$ cat src/rtl/mmio_console.sv
// rtl/mmio_console.sv - memory-mapped console: cycle counter, status, TX byte FIFO and halt latch
// Snoops the core data-memory request bus; reads answer one cycle later on the rsp_* port.
module mmio_console #(
  parameter logic [31:0] BASE_ADDR  = 32'h0002_FFF0,
  parameter int          FIFO_DEPTH = 16
) (
  input  logic        clk,
  input  logic        reset,
  input  logic        req_valid,
  input  logic [31:0] req_addr,
  input  logic [3:0]  req_do_write,
  input  logic [3:0]  req_do_read,
  input  logic [31:0] req_data,
  output logic        rsp_valid,
  output logic [31:0] rsp_addr,
  output logic [31:0] rsp_data,
  output logic        tx_valid,
  output logic [7:0]  tx_data,
  input  logic        tx_ready,
  output logic        halt,
  output logic [7:0]  exit_code,
  output logic        done
);

  localparam int AW = (FIFO_DEPTH > 1) ? $clog2(FIFO_DEPTH) : 1;
  localparam int CW = AW + 1;

  logic [7:0]    mem [FIFO_DEPTH];
  logic [AW-1:0] wr_ptr;
  logic [AW-1:0] rd_ptr;
  logic [CW-1:0] count;
  logic [31:0]   cycle;
  logic          overflow;

  logic          hit;
  logic [1:0]    sel;
  logic          empty;
  logic          full;
  logic          pop;
  logic          push_req;
  logic          push;
  logic [31:0]   count32;
  logic [31:0]   status;
  logic [31:0]   rd_value;

  always_comb begin
    hit      = req_valid && (req_addr[31:4] == BASE_ADDR[31:4]);
    sel      = req_addr[3:2];
    empty    = (count == '0);
    full     = (count == CW'(FIFO_DEPTH));
    pop      = !empty && tx_ready;
    push_req = hit && (sel == 2'd2) && req_do_write[0];
    // A full FIFO still takes the byte when the head leaves in the same cycle.
    push     = push_req && (!full || pop);
    count32  = 32'(count);
    status   = {12'd0, halt, overflow, empty, full, count32[15:0]};
    rd_value = 32'd0;
    case (sel)
      2'd0:    rd_value = cycle;
      2'd1:    rd_value = status;
      default: rd_value = 32'd0;
    endcase
  end

  assign tx_valid = !empty;
  assign tx_data  = mem[rd_ptr];
  assign done     = halt && empty;

  always_ff @(posedge clk) begin
    if (push) mem[wr_ptr] <= req_data[7:0];
  end

  always_ff @(posedge clk or posedge reset) begin
    if (reset) begin
      wr_ptr    <= '0;
      rd_ptr    <= '0;
      count     <= '0;
      overflow  <= 1'b0;
      cycle     <= 32'd0;
      halt      <= 1'b0;
      exit_code <= 8'd0;
      rsp_valid <= 1'b0;
      rsp_addr  <= 32'd0;
      rsp_data  <= 32'd0;
    end else begin
      cycle <= cycle + 32'd1;
      if (push) wr_ptr <= wr_ptr + AW'(1);
      if (pop)  rd_ptr <= rd_ptr + AW'(1);
      case ({push, pop})
        2'b10:   count <= count + CW'(1);
        2'b01:   count <= count - CW'(1);
        default: count <= count;
      endcase
      if (push_req && full && !pop) overflow <= 1'b1;
      if (hit && (sel == 2'd3) && (req_do_write != 4'd0) && !halt) begin
        halt      <= 1'b1;
        exit_code <= req_data[7:0];
      end
      rsp_valid <= hit && (req_do_read != 4'd0);
      if (hit && (req_do_read != 4'd0)) begin
        rsp_addr <= req_addr;
        rsp_data <= rd_value;
      end
    end
  end

endmodule

$ cat config.mk
export PLATFORM = ihp-sg13g2
export DESIGN_NAME = mmio_console
export DESIGN_NICKNAME = d
export VERILOG_FILES = /design/src/rtl/mmio_console.sv
export SDC_FILE = /design/constraint.sdc
export NUM_CORES = 1
export LEC_CHECK = 0
export ABC_AREA = 1
export ABC_CLOCK_PERIOD_IN_PS = 2400
export BUFFER_PORTS_ARGS = -buffer_cell sg13g2_buf_2
export CORE_ASPECT_RATIO = 0.6
export CORE_UTILIZATION = 40
export DETAILED_ROUTE_END_ITERATION = 6
export GPL_TIMING_DRIVEN = 0
export PLACE_DENSITY_LB_ADDON = 0.2
export RECOVER_POWER = 100
export SYNTH_ARGS = -nofsm -noshare
export SYNTH_HDL_FRONTEND = slang
export SYNTH_SLANG_ARGS = --single-unit
export TNS_END_PERCENT = 50
$ cat constraint.sdc
create_clock -name clk -period 2.4 [get_ports clk]
set_input_delay 0.12 -clock clk [delete_from_list [all_inputs] [get_ports clk]]
set_output_delay 0.12 -clock clk [all_outputs]
set_load 0.005 [all_outputs]
==> flow_summary.yaml, run 1 <==
critical_path:
  end_kind: "register"
  arrival_ps: 2410
  worstSetupStartpoint: "cycle[0]$_DFF_PP0_"
  reg2reg_depth: 15
  worstSetupPathType: "register to register"
  cp-start-kind: "register"
  r2r_start: "cycle[0]$_DFF_PP0_"
  r2r_setup_slack_ps: 130
  critPathMaxFanout: 7
  worstPathRequired_ps: 2540
  r2r_end: "cycle[30]$_DFF_PP0_"
  crit_path_end: "cycle[30]$_DFF_PP0_"
synthesis:
  ys.flop_type: "dfrbpq_1"
  ys_warn_count: 1
  avgSynthCellArea_um2: 17.32
  synthCells: 1142
  yosys.area.top_type: "dfrbpq_1"
  yosysMostFrequentCell: "dfrbpq_1"
  synth_top_area_share: 0.6143
  ys_ff_latch: 248
  synth_area_leaders: "dfrbpq_1 (61%), nand2_1 (9.0%), o21ai_1 (8.2%)"
  synth_cell_type_count: 29
  ys_top_cells_by_count: "dfrbpq_1 (248), nand2_1 (245), o21ai_1 (179), buf_1 (67), nand2b_1 (63)"
  syn_area_um2: 19780
  seq_area_frac_synth: 0.6143
finish:
  drive_gt1_frac: 0.07379
  layout.nets: 1622
  final.fill_count: 2809
  syn_to_final_growth_pct: 23.38
  diodes: 0
  fin_area_um2: 24400
drt:
  vias: 8880
  vias_per_cell: 5.748
  drt_iter0_markers: 384
  antenna_left: 0
  wirelength_um: 46530
  post-route-drc-count: 0
  drt-pass1-iter-count: 4
  wl_per_cell_um: 30.12
pwr:
  p_seq_frac: 0.519
  switching_power_mw: 2.380
  ir_drop_uv: 4636
  p_int_mw: 8.654
  power.leakage_nw: 1649
  finalPower_mw: 11.04
  p_sw_frac: 0.2157
  clkPwrFrac: 0.339
  p_comb_frac: 0.142
  p_per_area_nw_per_um2: 452.3
clocking:
  cts_tree: "built"
  cts-root-buf: "buf_16"
  clockBufferDepth: 3
  h-tree-depth: 3
  cts.sinks: 248
  clkTransAtPathRegs_ps: 20
  holdBufCountCts: 0
  clk_latency_ps: 270
  cts-buffers-inserted: 40
die:
  num_tap_cells: 0
  core_um2: 48740
  die_y_um: 207.2
  rows: 45
  die_x_um: 322.1
  num_io_pins: 160
  start_util: 0.4057
  dieArea_um2: 66740
global_routing:
  grt_max_degree: 9
  grt_overflow: 0
  grt_pass1_vias: 9526
  antenna_found_initial: 0
  grt_util_all_layers: 0.09161
  grt_pass1_wl_um: 69280
placed_design:
  hpwlAfterDp_um: 36410
  placed_area_um2: 22500
  gp_congestion: 0.4591
  portBuffers: 135
sta:
  slew_headroom: 0.8660
  max_freq_mhz: 439.9
  drv_slew: 0
  hold_violations: 0
  min_period_ps: 2273
  drv_fanout: 0
  setup_viol: 0
  worst_slew_pin_slew_ps: 336.1
  rsz0062_at_grt: "yes"
  fin_skew_ps: 10.88
  finalCritPeriodShare: 0.9472
worst_hold_path:
  holdCritPathClass: "primary input to register"
job:
  cap_violations: 0
status:
  status: "completed"
[critical path, stage by stage (launching register included)]
cell,delay [ps]
dfrbpq_1,220
nand2_2,100
nor3_2,130
nand4_1,170
nor3_2,140
nand4_1,190
nor3_2,160
nand4_1,170
buf_4,120
nor3_2,120
nand4_1,180
nor3_2,130
buf_8,110
nand3_1,110
nand2_1,60
nand2_1,50
[state kept, by name (all words and copies together) (netlist names)]
register / count
mem: 128
cycle: 32
rsp_addr: 32
rsp_data: 32
exit_code: 8
count: 5
rd_ptr: 4
wr_ptr: 4
halt: 1
overflow: 1
rsp_valid: 1
[power groups by stage]
stage	clock, mW	combinational, mW	sequential [mW]
finish	3.74	1.56	5.73
CTS	3.76	1.55	5.73
floorplan	0	0.819	5.78
global placement	0	1.41	5.80
global route	3.92	1.72	5.73
detailed placement	0	1.54	5.77
[area by class of cell]
class | instances | area, um2 | share of cell area
flip-flops and latches | 248 | 12150 | 0.4981
plain buffers | 68 | 500.8 | 0.02052
clock buffers | 41 | 1860 | 0.07622
repair buffers | 235 | 1833 | 0.07510
inverters | 59 | 323.0 | 0.01324
multi-input cells | 766 | 6802 | 0.2788
tie cells | 128 | 929.0 | 0.03807
[cells by family (layout without fill, tap and decap cells)]
logic type	count (synthesis)	after routing	synth area share
DFF	248	248	0.6143
other	1	128	0.0003670
and+or+nand+nor	481	481	0.1990
xor gates and xnor gates	28	28	0.02055
muxes	4	4	0.003670
AOI/OAI and AO/OA	253	253	0.1205
buffers and inverters	127	403	0.04156
[per-stage QoR]
stage	cells	hold slack (ps)	utilization	TNS, ps	setup slack, ps
5_1_grt	1545	20.76	0.5006	-2257	-133.1
2_1_floorplan	1269	242.4	-	0	16.67
3_3_place_gp	1404	264.1	0.4498	-107000	-975.8
3_5_place_dp	1484	266.2	0.4617	-2287	-494.1
6_report	1545	58.98	0.5006	0	126.7
4_1_cts	1537	17.85	0.5020	0	51.27
[per-layer routing]
metal / global-route usage / wire length (um) / up-vias
Metal1: - / - / 4674
Metal2: 0.1812 / 20410 / 4099
Metal3: 0.1828 / 25390 / 107
Metal4: 0.0004558 / 725 / 0
Metal5: 0 / 0 / -
[worst min-delay path by stage]
| stage | endpoint | start | cells after the start | slack [ps] |
|---|---|---|---|---|
| 5_1_grt | rsp_addr[1]$_DFFE_PP0P_ | req_addr[1] | 2 | 20 |
| 6_report | rsp_addr[1]$_DFFE_PP0P_ | req_addr[1] | 2 | 60 |
| 3_3_place_gp | rsp_addr[31]$_DFFE_PP0P_ | rsp_addr[31]$_DFFE_PP0P_ | 1 | 260 |
| 3_5_place_dp | rsp_addr[23]$_DFFE_PP0P_ | rsp_addr[23]$_DFFE_PP0P_ | 1 | 270 |
| 4_1_cts | rsp_addr[1]$_DFFE_PP0P_ | req_addr[1] | 2 | 20 |
| 2_1_floorplan | rsp_addr[3]$_DFFE_PP0P_ | req_addr[3] | 2 | 240 |
[what timing repair did]
| item | 4_1_cts | 5_1_grt |
|---|---|---|
| resized for setup | 0 | 5 |
| pin swaps | 8 | 10 |
| hold endpoints to repair | 0 | 0 |
| gates cloned | 0 | 0 |
| endpoints found under the setup margin | 8 | 38 |
| setup buffers | 12 | 8 |
[cell usage in the layout, fill, tap and decap left out, drive strengths merged]
cell type / instances
buf: 344
dfrbpq: 248
nand2: 246
o21ai: 179
tiehi: 128
nand2b: 63
nand3: 61
inv: 59
nor2: 45
a21oi: 43
nor2b: 28
a22oi: 20
xnor2: 19
nor3: 15
xor2: 9
nand4: 7
a221oi: 7
nor4: 6
mux2: 4
a21o: 4
and4: 2
or4: 2
and3: 2
and2: 2
or3: 1
nand3b: 1
Note: power is estimated with default switching activity, not from simulation.
==> inputs of run 2 (changes only) <==
--- a/config.mk
+++ b/config.mk
@@ -13,7 +13,7 @@
 export DETAILED_ROUTE_END_ITERATION = 6
 export GPL_TIMING_DRIVEN = 0
 export PLACE_DENSITY_LB_ADDON = 0.2
-export RECOVER_POWER = 100
+export SETUP_SLACK_MARGIN = 0.4
 export SYNTH_ARGS = -nofsm -noshare
 export SYNTH_HDL_FRONTEND = slang
 export SYNTH_SLANG_ARGS = --single-unit
==> run 2 against run 1 <==
Final area increased by 4.6%; highest routed layer is now Metal5; sequential power about the same; setup slack got worse by 400 ps; the flow now finishes with violations (negative setup slack); clock power about the same; largest power group unchanged; first-iteration DRC count increased by 29%; via count increased by 5.8%.
==> flow_summary.yaml, run 2 (same netlist as run 1, synthesis figures left out) <==
sta:
  slew_headroom: 0.8475
  fin_skew_ps: 4.124
  max_freq_mhz: 373.6
  hold_ws_ps: 56.46
  drv_fanout: 0
  worst_slew_pin_slew_ps: 382.3
  finalCritPeriodShare: 1.115
  finalSetupTns_ps: -849.5
  rsz0062_at_grt: "yes"
  setup_viol: 5
  drv_slew: 0
  hold_violations: 0
  setup_ws_ps: -276.8
  min_period_ps: 2677
drt:
  drt_iter0_markers: 495
  wirelength_um: 49610
  antenna_left: 0
  post-route-drc-count: 0
  wl_per_cell_um: 30.40
  vias: 9393
  drt-pass1-iter-count: 4
  vias_per_cell: 5.756
finish:
  drive_gt1_frac: 0.1648
  multi_input_area_um2: 6911
  layout.nets: 1709
  final_cell_mix: "dfrbpq_1 (244), nand2_1 (230), buf_1 (203)"
  final.fill_count: 2708
  top_register: "mem"
  final_common_cell: "dfrbpq_1"
  syn_to_final_growth_pct: 29.00
  seqCellArea_um2: 12160
  largest_reg_flops: 128
  final_cells: 1632
  diodes: 0
  final_core_util: 0.5234
  fin_area_um2: 25510
critical_path:
  cp-start-kind: "register"
  arrival_ps: 2820
  critical_path.most_common_cell: "buf_1"
  critical-path-max-stage-delay_ps: 190
  critPathMaxFanout: 2
  crit_slowest_cell: "dfrbpq_2"
  worstPathRequired_ps: 2540
  worstSetupPathType: "register to register"
  r2r_setup_slack_ps: -280
  end_kind: "register"
clocking:
  h-tree-depth: 3
  cts_tree: "built"
  clk_latency_ps: 260
  holdBufCountCts: 0
  cts-buffers-inserted: 40
  clkTransAtPathRegs_ps: 30
  clockBufferDepth: 3
  cts.sinks: 248
  cts-root-buf: "buf_16"
die:
  num_io_pins: 160
  dieArea_um2: 66740
  start_util: 0.4057
  num_tap_cells: 0
  die_y_um: 207.2
  die_x_um: 322.1
  core_um2: 48740
  rows: 45
global_routing:
  gr-usage-metal3: 0.1849
  grt_pass1_vias: 9694
  grt_overflow: 0
  grt_max_degree: 9
  grt-busiest-layer: "Metal2"
  metal2_usage: 0.1917
  antenna_found_initial: 0
  grt_util_all_layers: 0.09480
  metal4_usage: 0.001823
  grt_pass1_wl_um: 71500
pwr:
  finalPower_mw: 11.11
  power.leakage_nw: 1604
  ir_drop_uv: 7646
  p_per_area_nw_per_um2: 435.5
placed_design:
  pre_cts_slack_ps: -445.6
  gp_congestion: 0.4628
  hpwlAfterDp_um: 36730
  placed_area_um2: 22530
  portBuffers: 135
  dp.cells: 1487
worst_hold_path:
  holdCritPathClass: "primary input to register"
job:
  cap_violations: 0
status:
  status: "finished with violations"
  violations: "negative setup slack"
-- run 2: metal layers --
layer	vias up	wire length [um]
Metal1	4846	-
Metal2	4344	22080
Metal3	199	26230
Metal4	4	1270
Metal5	-	32
-- run 2: path summary, 6_finish.rpt --
kind / from / end / depth (start not counted)
min in group asynchronous: reset / exit_code[5]$_DFFE_PP0P_ / 3
worst max register to register: cycle[1]$_DFF_PP0_ / cycle[3]$_DFF_PP0_ / 33
worst min register to register: rsp_addr[31]$_DFFE_PP0P_ / rsp_addr[31]$_DFFE_PP0P_ / 1
max in group asynchronous: reset / rsp_data[21]$_DFFE_PP0P_ / 6
worst max-delay path: cycle[1]$_DFF_PP0_ / cycle[3]$_DFF_PP0_ / 33
worst min-delay path: req_addr[0] / rsp_addr[0]$_DFFE_PP0P_ / 2
-- run 2: area by class of cell --
cell class / instances / share of cell area
plain buffers: 68 / 0.01970
clock buffers: 41 / 0.07290
inverters: 59 / 0.01316
multi-input cells: 766 / 0.2709
tie cells: 128 / 0.03641
flip-flops and latches: 248 / 0.4765
repair buffers: 322 / 0.1104
-- run 2: critical path, delay by kind of cell (launching register included) --
family	cells	cell delay, ps
buffers and inverters	30	2070
flip-flops	1	190
AND/OR/NAND/NOR	2	180
AO/OA/AOI/OAI	1	120
-- run 2: power by group --
part,total [mW],internal (mW),switching [mW]
clock network,3.75,2.49,1.26
registers,5.74,5.70,0.0431
logic,1.62,0.511,1.11
total,11.1,8.69,2.42
-- run 2: repair_timing --
action                                  CTS  global route
resized for setup                        17            72
endpoints found under the setup margin  100           136
setup buffers                            69            35
pin swaps                                12            17
==> inputs of run 3 (changes only) <==
--- a/config.mk
+++ b/config.mk
@@ -6,14 +6,14 @@
 export NUM_CORES = 1
 export LEC_CHECK = 0
 export ABC_AREA = 1
-export ABC_CLOCK_PERIOD_IN_PS = 2400
+export ABC_CLOCK_PERIOD_IN_PS = 2850
 export BUFFER_PORTS_ARGS = -buffer_cell sg13g2_buf_2
 export CORE_ASPECT_RATIO = 0.6
 export CORE_UTILIZATION = 40
 export DETAILED_ROUTE_END_ITERATION = 6
 export GPL_TIMING_DRIVEN = 0
 export PLACE_DENSITY_LB_ADDON = 0.2
-export SETUP_SLACK_MARGIN = 0.4
+export SETUP_SLACK_MARGIN = 0.15
 export SYNTH_ARGS = -nofsm -noshare
 export SYNTH_HDL_FRONTEND = slang
 export SYNTH_SLANG_ARGS = --single-unit
==> constraint.sdc (replaced) <==
create_clock -name clk -period 2.85 [get_ports clk]
set_input_delay 0.1425 -clock clk [delete_from_list [all_inputs] [get_ports clk]]
set_output_delay 0.1425 -clock clk [all_outputs]
set_load 0.005 [all_outputs]
==> run 3 against run 2 <==
The run now ends clean; sequential share of layout area is 1.8 points higher; register-to-register slack better by 620 ps; clock power is 16% lower; critical path depth is 17 lower; non-clock buffer count is 84 lower; setup slack better by 620 ps; sequential cell count stayed put; core utilization is 2.0 points lower.
==> flow_summary.yaml, run 3 (same netlist as run 1, synthesis figures left out) <==
placed_design:
  portBuffers: 135
  dp.cells: 1484
  hpwlAfterDp_um: 36410
  gp_congestion: 0.4591
sta:
  finalCritPeriodShare: 0.8804
  worst_slew_pin_slew_ps: 333.5
  fin_skew_ps: 10.92
  drv_fanout: 0
  drv_slew: 0
  hold_ws_ps: 80.20
  min_period_ps: 2509
  hold_violations: 0
  setup_viol: 0
  rsz0062_at_grt: "no"
  max_freq_mhz: 398.6
  slew_headroom: 0.8670
clocking:
  clkTransAtPathRegs_ps: 20
  cts-buffers-inserted: 40
  cts.sinks: 248
  cts-root-buf: "buf_16"
  h-tree-depth: 3
  holdBufCountCts: 0
  clk_latency_ps: 270
  clockBufferDepth: 3
  cts_tree: "built"
die:
  start_util: 0.4057
  die_y_um: 207.2
  core_um2: 48740
  dieArea_um2: 66740
  num_tap_cells: 0
  rows: 45
  num_io_pins: 160
  die_x_um: 322.1
finish:
  final_cells: 1548
  top_register: "mem"
  final_cell_mix: "dfrbpq_1 (248), nand2_1 (245), o21ai_1 (179)"
  syn_to_final_growth_pct: 24.13
  final.fill_count: 2781
  final_common_cell: "dfrbpq_1"
  largest_reg_flops: 128
  layout.nets: 1625
  diodes: 0
  drive_gt1_frac: 0.1195
pwr:
  ir_drop_uv: 4510
  p_per_area_nw_per_um2: 378.7
  power.leakage_nw: 1649
global_routing:
  grt_pass1_wl_um: 69000
  grt_max_degree: 9
  grt_util_all_layers: 0.09116
  grt_overflow: 0
  antenna_found_initial: 0
  grt_pass1_vias: 9492
drt:
  post-route-drc-count: 0
  wirelength_um: 46510
  drt_iter0_markers: 359
  wl_metal2_um: 20500
  vias_per_cell: 5.789
  drt-pass1-iter-count: 4
  wl_metal4_um: 632
  vias: 8962
  wl_metal3_um: 25330
  wl_per_cell_um: 30.04
  top_layer: "Metal5"
  antenna_left: 0
critical_path:
  r2r_setup_slack_ps: 340
  arrival_ps: 2650
  end_kind: "register"
  worstPathRequired_ps: 2990
  worstSetupPathType: "register to register"
  critPathMaxFanout: 7
  cp-start-kind: "register"
status:
  status: "completed"
job:
  cap_violations: 0
worst_hold_path:
  holdCritPathClass: "primary input to register"
## run 3: changes by cell type in the layout (fill, tap and decap cells not counted), sizes merged
cell / delta
buf: -84
## run 3: cell type report
type	count	area, um2	area share
tie	128	929.0	0.03784
multi-input combinational	766	6799	0.2769
inverter	59	321.1	0.01308
timing repair buffer	238	1990	0.08108
clock buffer	41	1860	0.07576
sequential	248	12150	0.4949
buffer	68	500.8	0.02040
## run 3: critical path, stage by stage (launching register included)
cell      delay (ps)
dfrbpq_1         220
nand2_2          100
nor3_2           170
nand4_1          230
nor3_2           190
nand4_1          120
buf_2            110
nor3_2           170
nand4_1          170
buf_4            120
nor3_2           150
nand4_1          190
nor3_2           130
buf_8            110
nand3_1          110
nand2_1           60
nand2_1           50
## run 3: worst paths after layout
check | startpoint | to | depth (start not counted)
setup / recovery | cycle[0]$_DFF_PP0_ | cycle[30]$_DFF_PP0_ | 16
hold / removal | req_addr[1] | rsp_addr[1]$_DFFE_PP0P_ | 2
setup reg to reg | cycle[0]$_DFF_PP0_ | cycle[30]$_DFF_PP0_ | 16
hold reg to reg | rsp_addr[18]$_DFFE_PP0P_ | rsp_addr[18]$_DFFE_PP0P_ | 1
max in group asynchronous | reset | rsp_data[8]$_DFFE_PP0P_ | 6
min in group asynchronous | reset | rd_ptr[3]$_DFFE_PP0P_ | 3
## run 3: layer usage
| metal | vias to the layer above | GRT usage |
|---|---|---|
| Metal2 | 4168 | 0.1804 |
| Metal3 | 112 | 0.1819 |
| Metal5 | - | 0 |
| Metal1 | 4677 | - |
| Metal4 | 5 | 0.0004558 |
## run 3: through the flow
step | util | power [mW] | cell area [um2] | setup WS (ps) | TNS [ps]
after detailed placement | 0.4617 | 6.159 | 22500 | -44.11 | -74.83
after global routing | 0.5036 | 9.579 | 24550 | 36.89 | 0
after global placement | 0.4498 | 6.071 | 21920 | -548.3 | -53930
after CTS | 0.5006 | 9.296 | 24400 | 151.2 | 0
after floorplan | - | 5.554 | 20700 | 444.2 | 0
final | 0.5036 | 9.296 | 24550 | 341.0 | 0
## run 3: where the power goes
| group | total (mW) | switching [mW] | internal (mW) |
|---|---|---|---|
| Clock | 3.15 | 1.06 | 2.09 |
| Sequential | 4.83 | 0.0307 | 4.80 |
| Combinational | 1.32 | 0.917 | 0.398 |
| Total | 9.30 | 2.01 | 7.29 |
## run 3: what timing repair did
action | CTS | global route
endpoints found under the setup margin | 5 | 7
gates resized for setup | 0 | 0
setup buffers | 5 | 18
pin swaps | 3 | 9
hold endpoints to repair | 0 | 0
